The PDK used here is IHP SG13G2 with a modified .lib file: the timing, capacitance and power values were changed, while the .lef, .gds and wire RC files are unchanged. All results below are for the modified .lib, and differ from what the original PDK gives.

## src/rtl/vga_out_pkg.sv

```systemverilog
// vga_out_pkg: shared types/constants for the VGA output stage (fade states, level range, RGB slices).
// Latency: n/a (declarations only).
// Backpressure: n/a.
package vga_out_pkg;

  typedef enum logic [1:0] {
    ST_IDLE     = 2'd0,
    ST_FADE_OUT = 2'd1,
    ST_HOLD     = 2'd2,
    ST_FADE_IN  = 2'd3
  } fade_state_e;

  localparam logic [3:0] LEVEL_MAX = 4'd15;
  localparam logic       SYNC_IDLE = 1'b1;

  // {R,G,B} nibble positions inside the 12-bit pixel word
  localparam int RGB_R_HI = 11;
  localparam int RGB_R_LO = 8;
  localparam int RGB_G_HI = 7;
  localparam int RGB_G_LO = 4;
  localparam int RGB_B_HI = 3;
  localparam int RGB_B_LO = 0;

  // Brightness scale: (c * (level+1)) >> 4; level 15 is identity, level 0 gives 0.
  function automatic logic [3:0] scale_chan(input logic [3:0] c, input logic [3:0] level);
    logic [4:0] mult;
    logic [8:0] prod;
    mult = {1'b0, level} + 5'd1;
    prod = {5'd0, c} * {4'd0, mult};
    return prod[7:4];
  endfunction

endpackage

```

## src/rtl/vga_output_stage_if.sv

```systemverilog
// vga_output_stage_if: pixel/timing stream in and DAC pin bundle out.
// Latency: n/a (wiring only).
// Backpressure: none; the master drives every cycle, the slave always accepts.
interface vga_output_stage_if;
  logic [11:0] rgb_in;
  logic        hsync_in;
  logic        vsync_in;
  logic        display_active_in;
  logic [3:0]  red;
  logic [3:0]  green;
  logic [3:0]  blue;
  logic        hsync;
  logic        vsync;

  modport master (
    output rgb_in, hsync_in, vsync_in, display_active_in,
    input  red, green, blue, hsync, vsync
  );

  modport slave (
    input  rgb_in, hsync_in, vsync_in, display_active_in,
    output red, green, blue, hsync, vsync
  );
endinterface

```

## src/rtl/vga_sync_delay.sv

```systemverilog
// vga_sync_delay: WIDTH-bit shift register, DEPTH stages, per-bit reset value.
// Latency: DEPTH cycles (DEPTH=0 is a wire).
// Backpressure: none; shifts every cycle.
module vga_sync_delay #(
  parameter int                WIDTH   = 3,
  parameter int                DEPTH   = 2,
  parameter logic [WIDTH-1:0]  RST_VAL = '0
) (
  input  logic             clk,
  input  logic             reset,
  input  logic [WIDTH-1:0] din,
  output logic [WIDTH-1:0] dout
);

  generate
    if (DEPTH == 0) begin : g_bypass
      logic unused_ok;
      assign unused_ok = clk ^ reset;
      assign dout      = din;
    end else begin : g_shift
      logic [WIDTH-1:0] stage_q [DEPTH];
      logic [WIDTH-1:0] stage_d [DEPTH];

      // next stage contents: new sample enters stage 0, everything else moves up one
      always_comb begin
        stage_d[0] = din;
        for (int i = 1; i < DEPTH; i++) begin
          stage_d[i] = stage_q[i-1];
        end
      end

      // stage registers, reset to the inactive timing values
      always_ff @(posedge clk) begin
        if (reset) begin
          for (int i = 0; i < DEPTH; i++) begin
            stage_q[i] <= RST_VAL;
          end
        end else begin
          for (int i = 0; i < DEPTH; i++) begin
            stage_q[i] <= stage_d[i];
          end
        end
      end

      assign dout = stage_q[DEPTH-1];
    end
  endgenerate

endmodule

```

## src/rtl/vga_output_stage.sv

```systemverilog
// vga_output_stage: aligns syncs to renderer latency, blanks/scales RGB, fades across mode switches (VGA_OUT_FADE_EN).
// Latency: hsync/vsync SYNC_DELAY+1 cycles after input; rgb 1 cycle after rgb_in.
// Backpressure: none; free-running pixel stream, every cycle is consumed.
module vga_output_stage
  import vga_out_pkg::*;
#(
  parameter int SYNC_DELAY       = 2,
  parameter int FADE_STEP_FRAMES = 2
) (
  input  logic              video_clk,
  input  logic              reset,
  vga_output_stage_if.slave vif,
  input  logic              mode_request,
  output logic              display_mode,
  output logic              fade_busy
);

  logic [2:0]  tim_in;
  logic [2:0]  tim_dly;
  logic        act_d;
  logic        frame_tick;
  logic        hsync_q, hsync_d;
  logic        vsync_q, vsync_d;
  logic        vsync_prev_q, vsync_prev_d;
  logic [11:0] rgb_q, rgb_d;
  logic        display_mode_q, display_mode_d;
  logic        fade_busy_q, fade_busy_d;

  // bit order {active, vsync, hsync}; syncs idle high, active idles low
  assign tim_in = {vif.display_active_in, vif.vsync_in, vif.hsync_in};

  vga_sync_delay #(
    .WIDTH   (3),
    .DEPTH   (SYNC_DELAY),
    .RST_VAL ({1'b0, SYNC_IDLE, SYNC_IDLE})
  ) u_sync_delay (
    .clk   (video_clk),
    .reset (reset),
    .din   (tim_in),
    .dout  (tim_dly)
  );

  assign act_d      = tim_dly[2];
  // frame tick: falling edge of the undelayed vsync
  assign frame_tick = ~vif.vsync_in & vsync_prev_q;

`ifdef VGA_OUT_FADE_EN
  localparam logic [3:0] STEP_LAST = 4'(FADE_STEP_FRAMES - 1);

  fade_state_e state_q, state_d;
  logic [3:0]  level_q, level_d;
  logic [3:0]  step_q, step_d;
  logic [3:0]  level_dn, level_up;

  // saturating neighbours of the current level
  assign level_dn = (level_q == 4'd0)      ? 4'd0      : level_q - 4'd1;
  assign level_up = (level_q == LEVEL_MAX) ? LEVEL_MAX : level_q + 4'd1;
`endif

  // pixel path next values: delayed syncs, blanked and scaled colour
  always_comb begin
    hsync_d      = tim_dly[0];
    vsync_d      = tim_dly[1];
    vsync_prev_d = vif.vsync_in;
    rgb_d        = '0;
    if (act_d) begin
`ifdef VGA_OUT_FADE_EN
      rgb_d = {scale_chan(vif.rgb_in[RGB_R_HI:RGB_R_LO], level_q),
               scale_chan(vif.rgb_in[RGB_G_HI:RGB_G_LO], level_q),
               scale_chan(vif.rgb_in[RGB_B_HI:RGB_B_LO], level_q)};
`else
      rgb_d = vif.rgb_in;
`endif
    end
  end

  // pixel path output registers
  always_ff @(posedge video_clk) begin
    if (reset) begin
      hsync_q      <= SYNC_IDLE;
      vsync_q      <= SYNC_IDLE;
      vsync_prev_q <= SYNC_IDLE;
      rgb_q        <= '0;
    end else begin
      hsync_q      <= hsync_d;
      vsync_q      <= vsync_d;
      vsync_prev_q <= vsync_prev_d;
      rgb_q        <= rgb_d;
    end
  end

`ifdef VGA_OUT_FADE_EN
  // fade FSM next state: request mismatch checks every cycle, level steps only on frame ticks
  always_comb begin
    state_d        = state_q;
    level_d        = level_q;
    step_d         = step_q;
    display_mode_d = display_mode_q;
    case (state_q)
      ST_IDLE: begin
        if (mode_request != display_mode_q) begin
          state_d = ST_FADE_OUT;
          step_d  = '0;
        end
      end
      ST_FADE_OUT: begin
        if (mode_request == display_mode_q) begin
          state_d = ST_FADE_IN;
          step_d  = '0;
        end else if (frame_tick) begin
          if (step_q == STEP_LAST) begin
            step_d  = '0;
            level_d = level_dn;
            // screen is black: safe to flip the mux
            if (level_dn == 4'd0) begin
              display_mode_d = mode_request;
              state_d        = ST_HOLD;
            end
          end else begin
            step_d = step_q + 4'd1;
          end
        end
      end
      ST_HOLD: begin
        // one full tick at black so the new mode settles before showing
        if (frame_tick) begin
          state_d = ST_FADE_IN;
          step_d  = '0;
        end
      end
      ST_FADE_IN: begin
        if (mode_request != display_mode_q) begin
          state_d = ST_FADE_OUT;
          step_d  = '0;
        end else if (frame_tick) begin
          if (step_q == STEP_LAST) begin
            step_d  = '0;
            level_d = level_up;
            if (level_up == LEVEL_MAX) begin
              state_d = ST_IDLE;
            end
          end else begin
            step_d = step_q + 4'd1;
          end
        end
      end
      default: state_d = ST_IDLE;
    endcase
    fade_busy_d = (state_d != ST_IDLE);
  end

  // fade FSM registers
  always_ff @(posedge video_clk) begin
    if (reset) begin
      state_q        <= ST_IDLE;
      level_q        <= LEVEL_MAX;
      step_q         <= '0;
      display_mode_q <= 1'b0;
      fade_busy_q    <= 1'b0;
    end else begin
      state_q        <= state_d;
      level_q        <= level_d;
      step_q         <= step_d;
      display_mode_q <= display_mode_d;
      fade_busy_q    <= fade_busy_d;
    end
  end
`else
  // no fade: the mux flips on the first frame tick after a request mismatch
  always_comb begin
    display_mode_d = frame_tick ? mode_request : display_mode_q;
    fade_busy_d    = (mode_request != display_mode_d);
  end

  // mode registers
  always_ff @(posedge video_clk) begin
    if (reset) begin
      display_mode_q <= 1'b0;
      fade_busy_q    <= 1'b0;
    end else begin
      display_mode_q <= display_mode_d;
      fade_busy_q    <= fade_busy_d;
    end
  end
`endif

  assign vif.red      = rgb_q[RGB_R_HI:RGB_R_LO];
  assign vif.green    = rgb_q[RGB_G_HI:RGB_G_LO];
  assign vif.blue     = rgb_q[RGB_B_HI:RGB_B_LO];
  assign vif.hsync    = hsync_q;
  assign vif.vsync    = vsync_q;
  assign display_mode = display_mode_q;
  assign fade_busy    = fade_busy_q;

endmodule

```

## src/flat_wrapper.sv

```systemverilog
// flat-port wrapper written by rule: the top's interface ports become plain ports
module vga_output_stage_flat import vga_out_pkg::*;
#(
  parameter int SYNC_DELAY       = 2,
  parameter int FADE_STEP_FRAMES = 2
)
  (video_clk, reset, mode_request, display_mode, fade_busy, vif_rgb_in, vif_hsync_in, vif_vsync_in, vif_display_active_in, vif_red, vif_green, vif_blue, vif_hsync, vif_vsync);
  vga_output_stage_if vif_i ();
  input  logic video_clk;
  input  logic reset;
  input  logic mode_request;
  output logic display_mode;
  output logic fade_busy;
  input wire logic [$bits(vif_i.rgb_in)-1:0] vif_rgb_in;
  input wire logic [$bits(vif_i.hsync_in)-1:0] vif_hsync_in;
  input wire logic [$bits(vif_i.vsync_in)-1:0] vif_vsync_in;
  input wire logic [$bits(vif_i.display_active_in)-1:0] vif_display_active_in;
  output wire logic [$bits(vif_i.red)-1:0] vif_red;
  output wire logic [$bits(vif_i.green)-1:0] vif_green;
  output wire logic [$bits(vif_i.blue)-1:0] vif_blue;
  output wire logic [$bits(vif_i.hsync)-1:0] vif_hsync;
  output wire logic [$bits(vif_i.vsync)-1:0] vif_vsync;
  assign vif_i.rgb_in = vif_rgb_in;
  assign vif_i.hsync_in = vif_hsync_in;
  assign vif_i.vsync_in = vif_vsync_in;
  assign vif_i.display_active_in = vif_display_active_in;
  assign vif_red = vif_i.red;
  assign vif_green = vif_i.green;
  assign vif_blue = vif_i.blue;
  assign vif_hsync = vif_i.hsync;
  assign vif_vsync = vif_i.vsync;
  vga_output_stage #(.SYNC_DELAY(SYNC_DELAY), .FADE_STEP_FRAMES(FADE_STEP_FRAMES)) u_core (.video_clk(video_clk), .reset(reset), .vif(vif_i), .mode_request(mode_request), .display_mode(display_mode), .fade_busy(fade_busy));
endmodule
```

## config.mk

```make
export PLATFORM = ihp-sg13g2
export DESIGN_NAME = vga_output_stage_flat
export DESIGN_NICKNAME = d
export VERILOG_FILES = /design/src/rtl/vga_out_pkg.sv /design/src/rtl/vga_output_stage_if.sv /design/src/rtl/vga_sync_delay.sv /design/src/rtl/vga_output_stage.sv /design/src/flat_wrapper.sv
export SDC_FILE = /design/constraint.sdc
export NUM_CORES = 1
export LEC_CHECK = 0
export ABC_CLOCK_PERIOD_IN_PS = 1100
export BUFFER_PORTS_ARGS = -buffer_cell sg13g2_buf_2
export CAP_MARGIN = 20
export CORE_AREA = 17 17 80 83
export CTS_BUF_LIST = sg13g2_buf_4
export DETAILED_ROUTE_END_ITERATION = 12
export DIE_AREA = 0 0 97 100
export GPL_TIMING_DRIVEN = 1
export LIB_FILES = /design/modified/sg13g2_stdcell_typ_1p20V_25C.lib
export PLACE_DENSITY = 0.64
export SLEW_MARGIN = 25
export SYNTH_ARGS = -nofsm -noshare
export SYNTH_HDL_FRONTEND = slang
export SYNTH_SLANG_ARGS = --single-unit
```

## constraint.sdc

```tcl
create_clock -name video_clk -period 1.1 [get_ports video_clk]
set_clock_uncertainty 0.05 [all_clocks]
set_input_delay 0.11 -clock video_clk [delete_from_list [all_inputs] [get_ports video_clk]]
set_output_delay 0.11 -clock video_clk [all_outputs]
set_load 0.02 [all_outputs]
```

## ihp-sg13g2_excerpts/config.mk

```make
# Excerpt of ihp-sg13g2/config.mk
# A value set with ?= is a default, which the design's own settings replace.
export DONT_USE_CELLS += \
sg13g2_lgcp_1 \
sg13g2_sighold \
sg13g2_slgcp_1 \
sg13g2_dfrbp_2
export IO_PLACER_V ?= Metal2
export IO_PLACER_H ?= Metal3
export MIN_ROUTING_LAYER    ?= Metal2
export MAX_ROUTING_LAYER    ?= Metal5
```

## ihp-sg13g2_excerpts/tech.lef

```lef
# Excerpt of ihp-sg13g2/lef/sg13g2_tech.lef
LAYER Metal2
  TYPE ROUTING ;
  DIRECTION VERTICAL ;
  PITCH 0.48 ;
  WIDTH 0.20 ;
END Metal2
LAYER Metal3
  TYPE ROUTING ;
  DIRECTION HORIZONTAL ;
  PITCH 0.42 ;
  WIDTH 0.20 ;
END Metal3
LAYER Metal4
  TYPE ROUTING ;
  DIRECTION VERTICAL ;
  PITCH 0.48 ;
  WIDTH 0.20 ;
END Metal4
LAYER Metal5
  TYPE ROUTING ;
  DIRECTION HORIZONTAL ;
  PITCH 0.42 ;
  WIDTH 0.20 ;
END Metal5
# Excerpt of ihp-sg13g2/lef/sg13g2_stdcell.lef
SITE CoreSite
  CLASS CORE ;
  SIZE 0.48 BY 3.78 ;
END CoreSite
```

## ihp-sg13g2_excerpts/setRC.tcl

```tcl
# Excerpt of ihp-sg13g2/setRC.tcl
# kohm/um and pF/um, for estimates until the routed wires are extracted.
set_layer_rc -layer Metal2 -resistance 2.53519E-03 -capacitance 1.69121E-04
set_layer_rc -layer Metal3 -resistance 1.54329E-03 -capacitance 1.82832E-04
set_layer_rc -layer Metal4 -resistance 6.31424E-04 -capacitance 1.66454E-04
set_layer_rc -layer Metal5 -resistance 6.84051E-04 -capacitance 8.57431E-05
set_wire_rc -signal -resistance 2.07259E-03 -capacitance 1.73072E-04
set_wire_rc -clock -resistance 2.48603E-03 -capacitance 1.44812E-04
```

## ihp-sg13g2_excerpts/modified/cells.lib

```liberty
/* modified .lib (not the original values) */
/* An excerpt, not the whole library; the values are the modified ones that the flow read. It holds,
   for a selection of cell families, the type with the most total area after synthesis of run 1. It
   also covers part of the worst setup path after layout of run 1. Delay tables are given for some
   arcs of that path, cut to the rows and columns near its slews and loads. Further tables are
   examples, with their first few index points only. Everything else is left out. */
/* /design/modified/sg13g2_stdcell_typ_1p20V_25C.lib (modified) */
library (sg13g2_stdcell_typ_1p20V_25C) {
  delay_model : table_lookup;
  capacitive_load_unit (1,pf);
  leakage_power_unit : "1pW";
  time_unit : "1ns";
  voltage_unit : "1V";
  nom_voltage : 1.2;
  power_lut_template (POWER_7x7ds1) {
    variable_1 : input_transition_time;
    variable_2 : total_output_net_capacitance;
  }
  lu_table_template (TIMING_DELAY_7x7ds1) {
    variable_1 : input_net_transition;
    variable_2 : total_output_net_capacitance;
  }
  power_lut_template (passive_POWER_7x1ds1) {
    variable_1 : input_transition_time;
  }
  cell (sg13g2_and2_1) {
    area : 9.072;
    cell_leakage_power : 191.278;
    pin (X) {
      direction : "output";
      function : "(A*B)";
      timing () {
        related_pin : "B";
        timing_sense : positive_unate;
        timing_type : combinational;
        cell_rise (TIMING_DELAY_7x7ds1) {
          index_1 ("0.0966, 0.174");
          index_2 ("0.001, 0.0234");
          values ( \
            "0.15878, 0.267406", \
            "0.191662, 0.302156" \
          );
        }
      }
      internal_power () {
        related_pin : "B";
        rise_power (POWER_7x7ds1) {
          index_1 ("0.0186, 0.0966");
          index_2 ("0.001, 0.0234");
          values ( \
            "0.0112043, 0.0117813", \
            "0.0108508, 0.0113673" \
          );
        }
      }
    }
    pin (A) {
      direction : "input";
      capacitance : 0.0022883;
    }
    pin (B) {
      direction : "input";
      capacitance : 0.00228251;
    }
  }
  cell (sg13g2_buf_1) {
    area : 7.2576;
    pin (X) {
      direction : "output";
      function : "A";
      timing () {
        related_pin : "A";
        timing_sense : positive_unate;
        timing_type : combinational;
        cell_rise (TIMING_DELAY_7x7ds1) {
          index_1 ("0.0186, 0.0966, 0.174, 0.3294");
          index_2 ("0.0234, 0.039");
          values ( \
            "0.121081, 0.166836", \
            "0.156689, 0.202519", \
            "0.179318, 0.22506", \
            "0.212839, 0.258495" \
          );
        }
      }
    }
    pin (A) {
      direction : "input";
      capacitance : 0.0028066;
    }
  }
  cell (sg13g2_buf_8) {
    area : 23.5872;
    cell_leakage_power : 810.447;
    pin (X) {
      direction : "output";
      function : "A";
    }
    pin (A) {
      direction : "input";
      capacitance : 0.0106216;
    }
  }
  cell (sg13g2_dfrbpq_1) {
    area : 48.9888;
    cell_leakage_power : 566.673;
    pin (Q) {
      direction : "output";
      function : "IQ";
      timing () {
        related_pin : "CLK";
        timing_sense : non_unate;
        timing_type : rising_edge;
        cell_rise (TIMING_DELAY_7x7ds1) {
          index_1 ("0.0186, 0.0966");
          index_2 ("0.001, 0.0234");
          values ( \
            "0.198516, 0.281376", \
            "0.246231, 0.329822" \
          );
        }
      }
    }
    pin (CLK) {
      direction : "input";
      capacitance : 0.0026312;
      internal_power () {
        rise_power (passive_POWER_7x1ds1) {
          index_1 ("0.0186, 0.0966");
          values ( \
            "0.0151341, 0.0146049" \
          );
        }
      }
    }
    pin (D) {
      direction : "input";
      capacitance : 0.00134864;
    }
    pin (RESET_B) {
      direction : "input";
      capacitance : 0.00483233;
    }
    ff (IQ,IQN) {
      clear : "RESET_B'";
      clocked_on : "CLK";
      next_state : "D";
    }
  }
  cell (sg13g2_mux2_1) {
    area : 18.144;
    cell_leakage_power : 391.679;
    pin (X) {
      direction : "output";
      function : "(!S*A0)+(S*A1)";
      timing () {
        related_pin : "A0";
        timing_sense : positive_unate;
        timing_type : combinational;
        cell_rise (TIMING_DELAY_7x7ds1) {
          index_1 ("0.0186, 0.0966");
          index_2 ("0.001, 0.0234");
          values ( \
            "0.100314, 0.189982", \
            "0.145406, 0.235497" \
          );
        }
      }
    }
    pin (A0) {
      direction : "input";
      capacitance : 0.00347569;
    }
    pin (A1) {
      direction : "input";
      capacitance : 0.00360576;
    }
    pin (S) {
      direction : "input";
      capacitance : 0.00631289;
    }
  }
  cell (sg13g2_nor2b_1) {
    area : 9.072;
    cell_leakage_power : 151.099;
    pin (Y) {
      direction : "output";
      function : "!(A+!B_N)";
    }
    pin (A) {
      direction : "input";
      capacitance : 0.00374205;
    }
    pin (B_N) {
      direction : "input";
      capacitance : 0.00290039;
    }
  }
  cell (sg13g2_nor2b_2) {
    area : 12.7008;
    pin (Y) {
      direction : "output";
      function : "!(A+!B_N)";
      timing () {
        related_pin : "B_N";
        timing_sense : positive_unate;
        timing_type : combinational;
        cell_rise (TIMING_DELAY_7x7ds1) {
          index_1 ("0.0186, 0.0966");
          index_2 ("0.001, 0.0468, 0.078");
          values ( \
            "0.0887697, 0.2418, 0.343271", \
            "0.13174, 0.284904, 0.386697" \
          );
        }
      }
    }
    pin (A) {
      direction : "input";
      capacitance : 0.00725971;
    }
    pin (B_N) {
      direction : "input";
      capacitance : 0.003431;
    }
  }
  cell (sg13g2_or2_1) {
    area : 9.072;
    cell_leakage_power : 170.045;
    pin (X) {
      direction : "output";
      function : "(A+B)";
      timing () {
        related_pin : "A";
        timing_sense : positive_unate;
        timing_type : combinational;
        cell_rise (TIMING_DELAY_7x7ds1) {
          index_1 ("0.0186, 0.0966, 0.174");
          index_2 ("0.001, 0.0234");
          values ( \
            "0.0806044, 0.174948", \
            "0.133748, 0.22884", \
            "0.168021, 0.264356" \
          );
        }
      }
      internal_power () {
        related_pin : "B";
        rise_power (POWER_7x7ds1) {
          index_1 ("0.0186, 0.0966, 0.174");
          index_2 ("0.001, 0.0234");
          values ( \
            "0.0103496, 0.0111562", \
            "0.00982597, 0.0104548", \
            "0.00974136, 0.010175" \
          );
        }
      }
    }
    pin (A) {
      direction : "input";
      capacitance : 0.00291312;
    }
    pin (B) {
      direction : "input";
      capacitance : 0.0027106;
    }
  }
  cell (sg13g2_tiehi) {
    area : 7.2576;
    cell_leakage_power : 123.1;
    pin (L_HI) {
      direction : "output";
      function : "1";
    }
  }
  cell (sg13g2_xnor2_1) {
    area : 14.5152;
    cell_leakage_power : 313.575;
    pin (Y) {
      direction : "output";
      function : "!(A^B)";
      timing () {
        related_pin : "A";
        timing_sense : non_unate;
        timing_type : combinational;
        cell_rise (TIMING_DELAY_7x7ds1) {
          index_1 ("0.0186, 0.0966, 0.174");
          index_2 ("0.001, 0.0234");
          values ( \
            "0.0576599, 0.1976", \
            "0.0868541, 0.231698", \
            "0.10499, 0.261149" \
          );
        }
      }
    }
    pin (A) {
      direction : "input";
      capacitance : 0.00556557;
    }
    pin (B) {
      direction : "input";
      capacitance : 0.00503743;
    }
  }
}
```

(results with the modified .lib)
Word level (Yosys, flattened, before mapping)
Memories as Yosys holds them, arrays and structs flattened.
Cells that the tools add are included.

cells by class
  mux-type cells = 6
  bitwise operators = 5
  reduce and logical (&&, ||, !) cells = 1
  eq/ne operators = 1

operator list
  operator               number
  2-to-1 mux 3 bit       2
  2-to-1 mux 1 bit       4
  inverter 1 bit         2
  bitwise OR 1 bit       2
  OR reduction 2 bit     1
  bitwise AND 1 bit      1
  inequality test 1 bit  1

word-level totals
  word-level logic and storage cells = 20
  memories kept = 1
  output and inout bits = 16
  bits in writable memories = 6
  bits in registers = 17
  input port bits = 18

memory list
  name                                 depth  bits a word  rd ports  clocked after Yosys merged registers in  wr ports  line                  text
  u_core.u_sync_delay.g_shift.stage_q  2      3            2         0                                        2         vga_sync_delay.sv:21  logic [WIDTH-1:0] stage_q [DEPTH];

Logic depth before layout (Yosys ltp)
Gate-level depths: netlist of run 1.

  word-level depth = 4
  depth in mapped cells = 3
  gate-level depth less buffers = 2

Hierarchy
A second synthesis of run 1 with hierarchy kept.

unflattened totals
  cell total of the unflattened synthesis = 54
  area total of the unflattened synthesis = 1,437.0 sq um

by module, submodules not included
  module            sequential area each (sq um)  area each (sq um)  instances  cells an instance
  vga_output_stage  832.8                         1,081.4            1          41
  vga_sync_delay    293.9                         355.6              1          13

Worst setup path before layout of run 1
Ideal clock, no wire load.

  kind = register -> register
  from = memory u_core.u_sync_delay.g_shift.stage_q[0][1]
  to = register u_core.display_mode_q (netlist: u_core.display_mode)
  path buffers = 0
  period minus slack after synthesis = 798 ps
  required time = 891 ps
  stages on the path, launching flop included = 3
  arrival time = 590 ps
  slack = 302 ps
  library setup time = 159 ps
  path through = dfrbpq_1 nor2b_1 mux2_1

RTL lines
  what                  line                     text
  start, declared       vga_sync_delay.sv:21
  end signal, assigned  vga_output_stage.sv:181  display_mode_q <= display_mode_d;
  end, declared         vga_output_stage.sv:26   logic display_mode_q, display_mode_d;

The excerpt's cells in the synthesized netlist of run 1
instances and area
  library cell                  number  total area (sq um)
  dfrbpq_1                      22      1,077.8
  and2_1                        12      108.9
  or2_1                         6       54.4
  nor2b_1                       5       45.4
  buf_8                         1       23.6
  mux2_1                        1       18.1
  xnor2_1                       1       14.5
  nor2b_2                       1       12.7
  tiehi                         1       7.3
  types not in the excerpt (2)  2       18.1
  total                         52      1,380.8

Cell delays on the worst setup path of the routed design of run 1
Loads are pin plus wire capacitance. Wire resistance can move a delay away from a plain table lookup.

launch
  kind = register -> register
  launch clock arrival = 0.1974 ns

arc by arc
  library cell  pins    transitions  input wire delay (ns)  input slew (ns)  load capacitance (pF)  arc delay (ns)
  dfrbpq_1      CLK->Q  rise->rise   0.0000                 0.0414           0.0046                 0.2256
  nor2b_2       B_N->Y  rise->rise   0.0000                 0.0379           0.0183                 0.1570
  buf_1         A->X    rise->rise   0.0002                 0.1089           0.0261                 0.1680
  and2_1        B->X    rise->rise   0.0001                 0.1182           0.0040                 0.1827

end of the path
  arrival time = 0.9310 ns
  required time = 1.0951 ns
  slack = 0.1641 ns

(results with the modified .lib)
==> results.toml, run 1 <==
[placement]
dp.cells = 106
io_buffers = 33
globalplace.congestion = 0.471

[finish]
drive_gt1_share_pct = 34.5
post_layout_nonfiller_instances = 113
final_common_cell = "buf_2"
nets = 131
antenna_cells = 0
area_growth_pct = 37.5
layout_common_cells = "33 x buf_2, 22 x dfrbpq_1, 22 x tiehi"

[setup_path]
critPathKind = "reg2reg"
worstReg2RegStart = "u_core.u_sync_delay.g_shift.stage_q[0][5]"
cp_cell_sequence = "nor2b_2 -> buf_1 -> and2_1"
rrSetupSlack_ns = 0.16
r2r_cells = 3
r2r_end = "u_core.rgb_q[3]"
crit_fanout = 8
cpPeakStageDelay_ns = 0.23
startpoint = "u_core.u_sync_delay.g_shift.stage_q[0][5]"
crit_end = "u_core.rgb_q[3]"
start_kind = "register"
worstPathArrival_ns = 0.93
required_ns = 1.10
worst_setup_path_end_kind = "register"
cp_slowest_cell = "dfrbpq_1"

[drt]
antenna_left = 0
drt-pass1-iter-count = 3
vias = 439
via_per_inst = 3.88
route.detailed.drc = 0
routed_wl_microns = 2070
drt_iter0_drc = 7
wl_per_cell_microns = 18.3

[grt]
grt.total_usage_pct = 3.40
grt_max_degree = 9
grt_pass1_wl_microns = 3250
antenna_found_initial = 0
grt_overflow = 0
grt_pass1_vias = 525

[worst_hold_path]
hold_path.class = "in2reg"

[die]
die_area_sq_um = 9700
die_h_microns = 100
num_rows = 16
n_tap_cell = 0
io_pins = 34
start_util_pct = 36.6
dieWidth_microns = 97
core-area_sq_um = 3770

[sta]
hold_violations = 0
holdWs_ns = 0.0299
timing.slew.headroom_pct = 94.8
grt_setup_unrepaired = "false"
worst_pin_slew_ns = 0.132
finalMaxSlewViolations = 0
finalSetupTns_ns = 0
max_freq_ghz = 1.07
setup_viol = 0
drv_fanout = 0
min_period_ns = 0.936
finalCritPeriodShare_pct = 85.1

[power_and_ir_drop]
p_leak_nw = 241
power.density_nw_per_um2 = 1040
ir_worst_vdd_v = 0.00839

[clocking]
cts_max_path_buffers = 2
cts_root_buffer = "buf_4"
post_cts_resized = 0
holdBufCountCts = 0
h-tree-depth = 2
clk_latency_ns = 0.20
clock-sinks = 22
cts_setup_buffers = 0
tritoncts = "done"
clk_pin_slew_ns = 0.04
numCtsBuffers = 5

[run_status]
outcome = "finished clean"

[synthesis]
synth_cells = 52
yosys_warnings = 1
avgSynthCellArea_sq_um = 26.6
synth_cell_types = 11
ys_seq_elements = 22
syn_area_sq_um = 1380
ys_seq_area_share_pct = 78.1

[run]
maxCapViolCount = 0
metrics by stage:
step                      instance area, sq um  util [%]  setup slack [ns]  power [mW]
final                                     1900      50.3             0.164        1.97
after global routing                      1900      50.3            0.0656        2.02
after CTS                                 1900      50.3             0.131        1.99
after detailed placement                  1810      48.1             0.156        1.59
after global placement                    1810      48.1             0.200        1.59
after floorplan                           1530         -             0.302        1.55
cells in the mapped netlist:
cell      number  share of area [%]
tiehi          1               0.53
mux2_1         1                1.3
or2_1          6                3.9
dfrbpq_1      22                 78
buf_2          1               0.66
nor2b_1        5                3.3
and2_1        12                7.9
xnor2_1        1                1.1
nor2b_2        1               0.92
buf_8          1                1.7
nor3_1         1               0.66
layer usage:
metal	routed length, microns	track usage [%]	vias to the layer above
Metal3	1020	6.04	0
Metal2	1050	7.78	161
Metal4	0	0	0
Metal5	0	0	-
Metal1	-	-	278
registers in the layout (all words and copies together) (netlist names):
| signal | flops |
|---|---|
| u_core.rgb_q | 12 |
| u_core.vif.vsync | 1 |
| u_core.fade_busy | 1 |
| u_core.display_mode | 1 |
| u_core.vif.hsync | 1 |
| u_core.u_sync_delay.g_shift.stage_q | 6 |
cell type report:
| cell class | count | area (sq um) |
|---|---|---|
| clock buffers | 5 | 72.6 |
| clock inverters | 2 | 10.9 |
| fillers | 237 | 1880 |
| multi-input cells | 27 | 263 |
| flip-flops and latches | 22 | 1080 |
| tie cells | 22 | 160 |
| repair buffers | 35 | 314 |
critical path: cells and delay by family, from the launching register on:
kind / cells / cell delay, ns
simple gates: 2 / 0.34
flops: 1 / 0.23
buf+inv: 1 / 0.17
kinds of logic (layout without fill, tap and decap cells):
| family | Yosys count | after routing | synth area share, % |
|---|---|---|---|
| xor+xnor | 1 | 1 | 1.05 |
| buf+inv | 2 | 42 | 2.37 |
| flops | 22 | 22 | 78.1 |
| mux | 1 | 1 | 1.31 |
| other cells | 1 | 22 | 0.526 |
| simple gates | 25 | 25 | 16.7 |
report_power, final:
group / total (mW) / switching [mW] / internal, mW
clock: 0.397 / 0.160 / 0.238
sequential: 1.49 / 0.00456 / 1.48
combinational: 0.0826 / 0.0337 / 0.0489
total: 1.97 / 0.198 / 1.77
worst min-delay path by stage:
stage	startpoint	to	slack, ns	cells after the start
global placement	vif_display_active_in	u_core.u_sync_delay.g_shift.stage_q[0][2]	0.24	2
global route	vif_display_active_in	u_core.u_sync_delay.g_shift.stage_q[0][2]	0.01	2
floorplan	vif_display_active_in	u_core.u_sync_delay.g_shift.stage_q[0][2]	0.17	1
finish	vif_display_active_in	u_core.u_sync_delay.g_shift.stage_q[0][2]	0.03	2
detailed placement	vif_display_active_in	u_core.u_sync_delay.g_shift.stage_q[0][2]	0.24	2
CTS	vif_display_active_in	u_core.u_sync_delay.g_shift.stage_q[0][2]	0.02	2
No activity file was read; power rests on OpenSTA's default activity.
==> run 2, diff against run 1 <==
--- a/config.mk
+++ b/config.mk
@@ -6,10 +6,11 @@
 export NUM_CORES = 1
 export LEC_CHECK = 0
 export ABC_CLOCK_PERIOD_IN_PS = 1100
-export BUFFER_PORTS_ARGS = -buffer_cell sg13g2_buf_2
+export BUFFER_PORTS_ARGS = -buffer_cell sg13g2_buf_4
 export CAP_MARGIN = 20
 export CORE_AREA = 17 17 80 83
 export CTS_BUF_LIST = sg13g2_buf_4
+export CTS_CLUSTER_SIZE = 5
 export DETAILED_ROUTE_END_ITERATION = 12
 export DIE_AREA = 0 0 97 100
 export GPL_TIMING_DRIVEN = 1
(results with the modified .lib)
==> results.toml, run 2 (same netlist as run 1, synthesis figures left out) <==
[finish]
nets = 131
layout_common_cells = "38 x buf_4, 22 x dfrbpq_1, 22 x tiehi"
antenna_cells = 0
largest_reg_flops = 12
reg_top3 = "u_core.rgb_q (12), u_core.u_sync_delay.g_shift.stage_q (6)"
area_growth_pct = 50.5
top_register = "u_core.rgb_q"
nFillCells = 203
drive_gt1_share_pct = 34.5
final_common_cell = "buf_4"

[drt]
antenna_left = 0
wl_per_cell_microns = 19.3
route.detailed.drc = 0
vias = 444
drt_iter0_drc = 23
routed_wl_microns = 2180
drt-pass1-iter-count = 4
via_per_inst = 3.93

[die]
dieWidth_microns = 97
io_pins = 34
core-area_sq_um = 3770
start_util_pct = 36.6
num_rows = 16
die_area_sq_um = 9700
n_tap_cell = 0
die_h_microns = 100

[grt]
grt_max_degree = 9
antenna_found_initial = 0
grt.total_usage_pct = 3.53
grt_pass1_vias = 499
grt_overflow = 0
grt_pass1_wl_microns = 3260

[power_and_ir_drop]
total_power_mw = 2.00
power.clock.fraction_pct = 20.2
p_leak_nw = 232
intPower_mw = 1.80
ir_worst_vdd_v = 0.00698
power.density_nw_per_um2 = 964
pwr-share-seq_pct = 74.4
switching_power_mw = 0.206
swShare_pct = 10.3
combPwrFrac_pct = 5.4

[worst_hold_path]
hold_path.class = "in2reg"

[setup_path]
required_ns = 1.10
cp_cell_sequence = "nor2b_2 -> buf_1 -> and2_1"
worstPathArrival_ns = 0.94
path_buf_inv = 1
cpPeakStageDelay_ns = 0.23
critPathKind = "reg2reg"
start_kind = "register"
worst_setup_path_end_kind = "register"
critPathTopFamily = "simple AND/OR/NAND/NOR gates"
crit_fanout = 8
cp_slowest_cell = "dfrbpq_1"

[clocking]
clock-sinks = 22
cts_root_buffer = "buf_4"
post_cts_resized = 0
clk_latency_ns = 0.20
clk_pin_slew_ns = 0.04
cts_max_path_buffers = 2
cts_setup_buffers = 0
h-tree-depth = 2
tritoncts = "done"
numCtsBuffers = 5
holdBufCountCts = 0

[run_status]
outcome = "finished clean"

[sta]
drv_fanout = 0
max_freq_ghz = 1.06
finalCritPeriodShare_pct = 85.4
setup_viol = 0
min_period_ns = 0.939
worst_pin_slew_ns = 0.161
finalSetupTns_ns = 0
timing.slew.headroom_pct = 93.6
finalMaxSlewViolations = 0
hold_violations = 0
grt_setup_unrepaired = "false"

[placement]
dpl.hpwl_microns = 1830
globalplace.congestion = 0.471
io_buffers = 33

[run]
maxCapViolCount = 0
## run 2: cell count changes in the layout (fill, tap and decap cells not counted)
cell	before	now
buf_2	33	0
buf_4	5	38
## run 2: stage by stage
step,util [%],cell area [sq um],cells,setup WS [ns],hold slack (ns)
floorplan,-,1530,73,0.302,0.168
finish,55.0,2080,113,0.161,0.0199
global placement,52.8,1990,106,0.203,0.238
CTS,55.0,2080,113,0.138,0.0142
global route,55.0,2080,113,0.0404,0.00892
detailed placement,52.8,1990,106,0.161,0.239
## run 2: power by group through the flow
| stage | combinational (mW) | sequential, mW | clock, mW |
|---|---|---|---|
| final | 0.108 | 1.49 | 0.405 |
| after global routing | 0.116 | 1.49 | 0.451 |
| after CTS | 0.108 | 1.49 | 0.423 |
| after detailed placement | 0.108 | 1.51 | 0 |
| after global placement | 0.107 | 1.51 | 0 |
| after floorplan | 0.0351 | 1.51 | 0 |
## run 2: routing by layer
metal,wire [microns],vias up,track usage (%),part of all wire (%)
Metal1,-,278,-,-
Metal2,1150,164,8.68,53
Metal3,1030,2,5.85,47
Metal4,2,0,0,0.092
Metal5,0,-,0,0
## run 2: final cells by class
cell class / count / area [sq um] / share of cell area [%]
Sequential cell: 22 / 1080 / 51.9
Timing Repair Buffer: 35 / 494 / 23.8
Multi-Input combinational cell: 27 / 263 / 12.7
Tie cell: 22 / 160 / 7.69
Clock buffer: 5 / 72.6 / 3.49
Clock inverter: 2 / 10.9 / 0.524
## run 2: final timing paths
path | start | endpoint | slack (ns) | cells past startpoint
worst max register to register | u_core.u_sync_delay.g_shift.stage_q[0][5] | u_core.rgb_q[1] | 0.16 | 3
worst min-delay path | reset | u_core.u_sync_delay.g_shift.stage_q[0][2] | 0.02 | 2
worst max-delay path | u_core.u_sync_delay.g_shift.stage_q[0][5] | u_core.rgb_q[1] | 0.16 | 3
worst min register to register | u_core.u_sync_delay.g_shift.stage_q[0][2] | u_core.u_sync_delay.g_shift.stage_q[0][5] | 0.28 | 1
==> run 3, diff against run 2 <==
--- a/config.mk
+++ b/config.mk
@@ -5,7 +5,7 @@
 export SDC_FILE = /design/constraint.sdc
 export NUM_CORES = 1
 export LEC_CHECK = 0
-export ABC_CLOCK_PERIOD_IN_PS = 1100
+export ABC_CLOCK_PERIOD_IN_PS = 800
 export BUFFER_PORTS_ARGS = -buffer_cell sg13g2_buf_4
 export CAP_MARGIN = 20
 export CORE_AREA = 17 17 80 83
@@ -15,7 +15,7 @@
 export DIE_AREA = 0 0 97 100
 export GPL_TIMING_DRIVEN = 1
 export LIB_FILES = /design/modified/sg13g2_stdcell_typ_1p20V_25C.lib
-export PLACE_DENSITY = 0.64
+export PLACE_DENSITY = 0.67
 export SLEW_MARGIN = 25
 export SYNTH_ARGS = -nofsm -noshare
 export SYNTH_HDL_FRONTEND = slang
==> constraint.sdc (replaced) <==
create_clock -name video_clk -period 0.8 [get_ports video_clk]
set_clock_uncertainty 0.05 [all_clocks]
set_input_delay 0.08 -clock video_clk [delete_from_list [all_inputs] [get_ports video_clk]]
set_output_delay 0.08 -clock video_clk [all_outputs]
set_load 0.02 [all_outputs]
(results with the modified .lib)
==> results.toml, run 3 (same netlist as run 1, synthesis figures left out) <==
[run_status]
outcome = "finished, violations left"
violations = "setup timing"

[die]
io_pins = 34
core-area_sq_um = 3770
start_util_pct = 36.6
n_tap_cell = 0
num_rows = 16
dieWidth_microns = 97
die_h_microns = 100
die_area_sq_um = 9700

[worst_hold_path]
worstHoldStart = "reset"
hold_path.class = "in2reg"

[sta]
finalCritPeriodShare_pct = 106
max_freq_ghz = 1.18
grt_setup_unrepaired = "true"
holdWs_ns = 0.00598
hold_violations = 0
finalMaxSlewViolations = 0
drv_fanout = 0
min_period_ns = 0.849
timing.slew.headroom_pct = 94.7
worst_pin_slew_ns = 0.134
finalSetupTns_ns = -0.349
setup_viol = 8
layout_setup_ws_ns = -0.0487

[power_and_ir_drop]
power.density_nw_per_um2 = 1290
p_leak_nw = 229
ir_worst_vdd_v = 0.00538

[setup_path]
cpPeakStageDelay_ns = 0.22
cp_cell_sequence = "nor2b_2 -> buf_8 -> and2_1"
required_ns = 0.80
critPathKind = "reg2reg"
worstReg2RegStart = "u_core.u_sync_delay.g_shift.stage_q[0][5]"
worst_setup_path_end_kind = "register"
startpoint = "u_core.u_sync_delay.g_shift.stage_q[0][5]"
crit_fanout = 8
cp_slowest_cell = "dfrbpq_1"
start_kind = "register"
worstPathArrival_ns = 0.85

[finish]
nets = 134
area_growth_pct = 54.8
reg_top3 = "u_core.rgb_q (12), u_core.u_sync_delay.g_shift.stage_q (6)"
final_common_cell = "buf_4"
top_register = "u_core.rgb_q"
drive_gt1_share_pct = 35.3
largest_reg_flops = 12
post_layout_nonfiller_instances = 116
antenna_cells = 0
layout_common_cells = "38 x buf_4, 22 x dfrbpq_1, 22 x tiehi"

[clocking]
cts_max_path_buffers = 2
h-tree-depth = 2
cts_setup_buffers = 0
tritoncts = "done"
clk_latency_ns = 0.20
clk_pin_slew_ns = 0.04
cts_root_buffer = "buf_4"
clock-sinks = 22
numCtsBuffers = 5

[drt]
route.detailed.drc = 0
antenna_left = 0
route.metal4.wl_microns = 0
wl_metal2_microns = 1020
routed_wl_microns = 2170
drt-pass1-iter-count = 3
drt_iter0_drc = 26
wl_metal3_microns = 1150
wl_per_cell_microns = 18.7
vias = 441
via_per_inst = 3.80

[grt]
antenna_found_initial = 0
grt_max_degree = 9
grt_pass1_vias = 462
grt_pass1_wl_microns = 3300
grt.total_usage_pct = 3.54
grt_overflow = 0

[placement]
dpl.hpwl_microns = 1830
globalplace.congestion = 0.471
dp.cells = 107
io_buffers = 33

[run]
maxCapViolCount = 0
-- run 3: cell types whose count changed in the layout (fill, tap and decap cells not counted) --
cell / previous run / this run
dlygate4sd3_1: 0 / 2
nor2b_1: 5 / 4
buf_8: 0 / 1
nor2b_2: 1 / 2
-- run 3: path summary, 6_finish.rpt --
| path | endpoint | slack [ns] | cells past startpoint |
|---|---|---|---|
| max reg2reg | u_core.rgb_q[0] | -0.05 | 3 |
| min reg2reg | u_core.u_sync_delay.g_shift.stage_q[0][5] | 0.28 | 1 |
| min | u_core.u_sync_delay.g_shift.stage_q[0][2] | 0.006 | 2 |
| max | u_core.rgb_q[0] | -0.05 | 3 |
-- run 3: cell type report --
cell class,count,area (sq um)
Clock buffer,5,72.6
Fill cell,188,1640
Multi-Input combinational cell,27,267
Tie cell,22,160
Sequential cell,22,1080
Timing Repair Buffer,38,550
Clock inverter,2,10.9
-- run 3: stage by stage --
stage	total power, mW	util (%)	setup WS, ns	instance area [sq um]
finish	2.76	56.6	-0.0487	2140
global route	2.84	56.6	-0.118	2140
CTS	2.78	56.2	-0.0588	2120
detailed placement	2.22	53.5	-0.0430	2020
global placement	2.22	53.5	-0.0245	2020
floorplan	2.13	-	0.00152	1530
-- run 3: what timing repair did --
action,CTS,global route
endpoints found under the hold margin,1,1
pin swaps,7,3
setup endpoints to repair,10,13
resized for setup,1,0
hold buffers,1,1
-- run 3: power breakdown --
| part | switching, mW | internal (mW) |
|---|---|---|
| clock | 0.222 | 0.327 |
| sequential | 0.00763 | 2.04 |
| combinational | 0.0473 | 0.114 |
-- run 3: layer usage --
| layer | global-route usage, % | vias up | part of all wire (%) |
|---|---|---|---|
| Metal1 | - | 285 | - |
| Metal4 | 0 | 0 | 0 |
| Metal3 | 5.89 | 0 | 53 |
| Metal2 | 8.68 | 156 | 47 |
| Metal5 | 0 | - | 0 |
-- run 3: critical path: cells and delay by family, from the launching register on --
kind / cells / cell delay, ns
AND/OR/NAND/NOR: 2 / 0.31
flip-flops: 1 / 0.22
buffers and inverters: 1 / 0.12
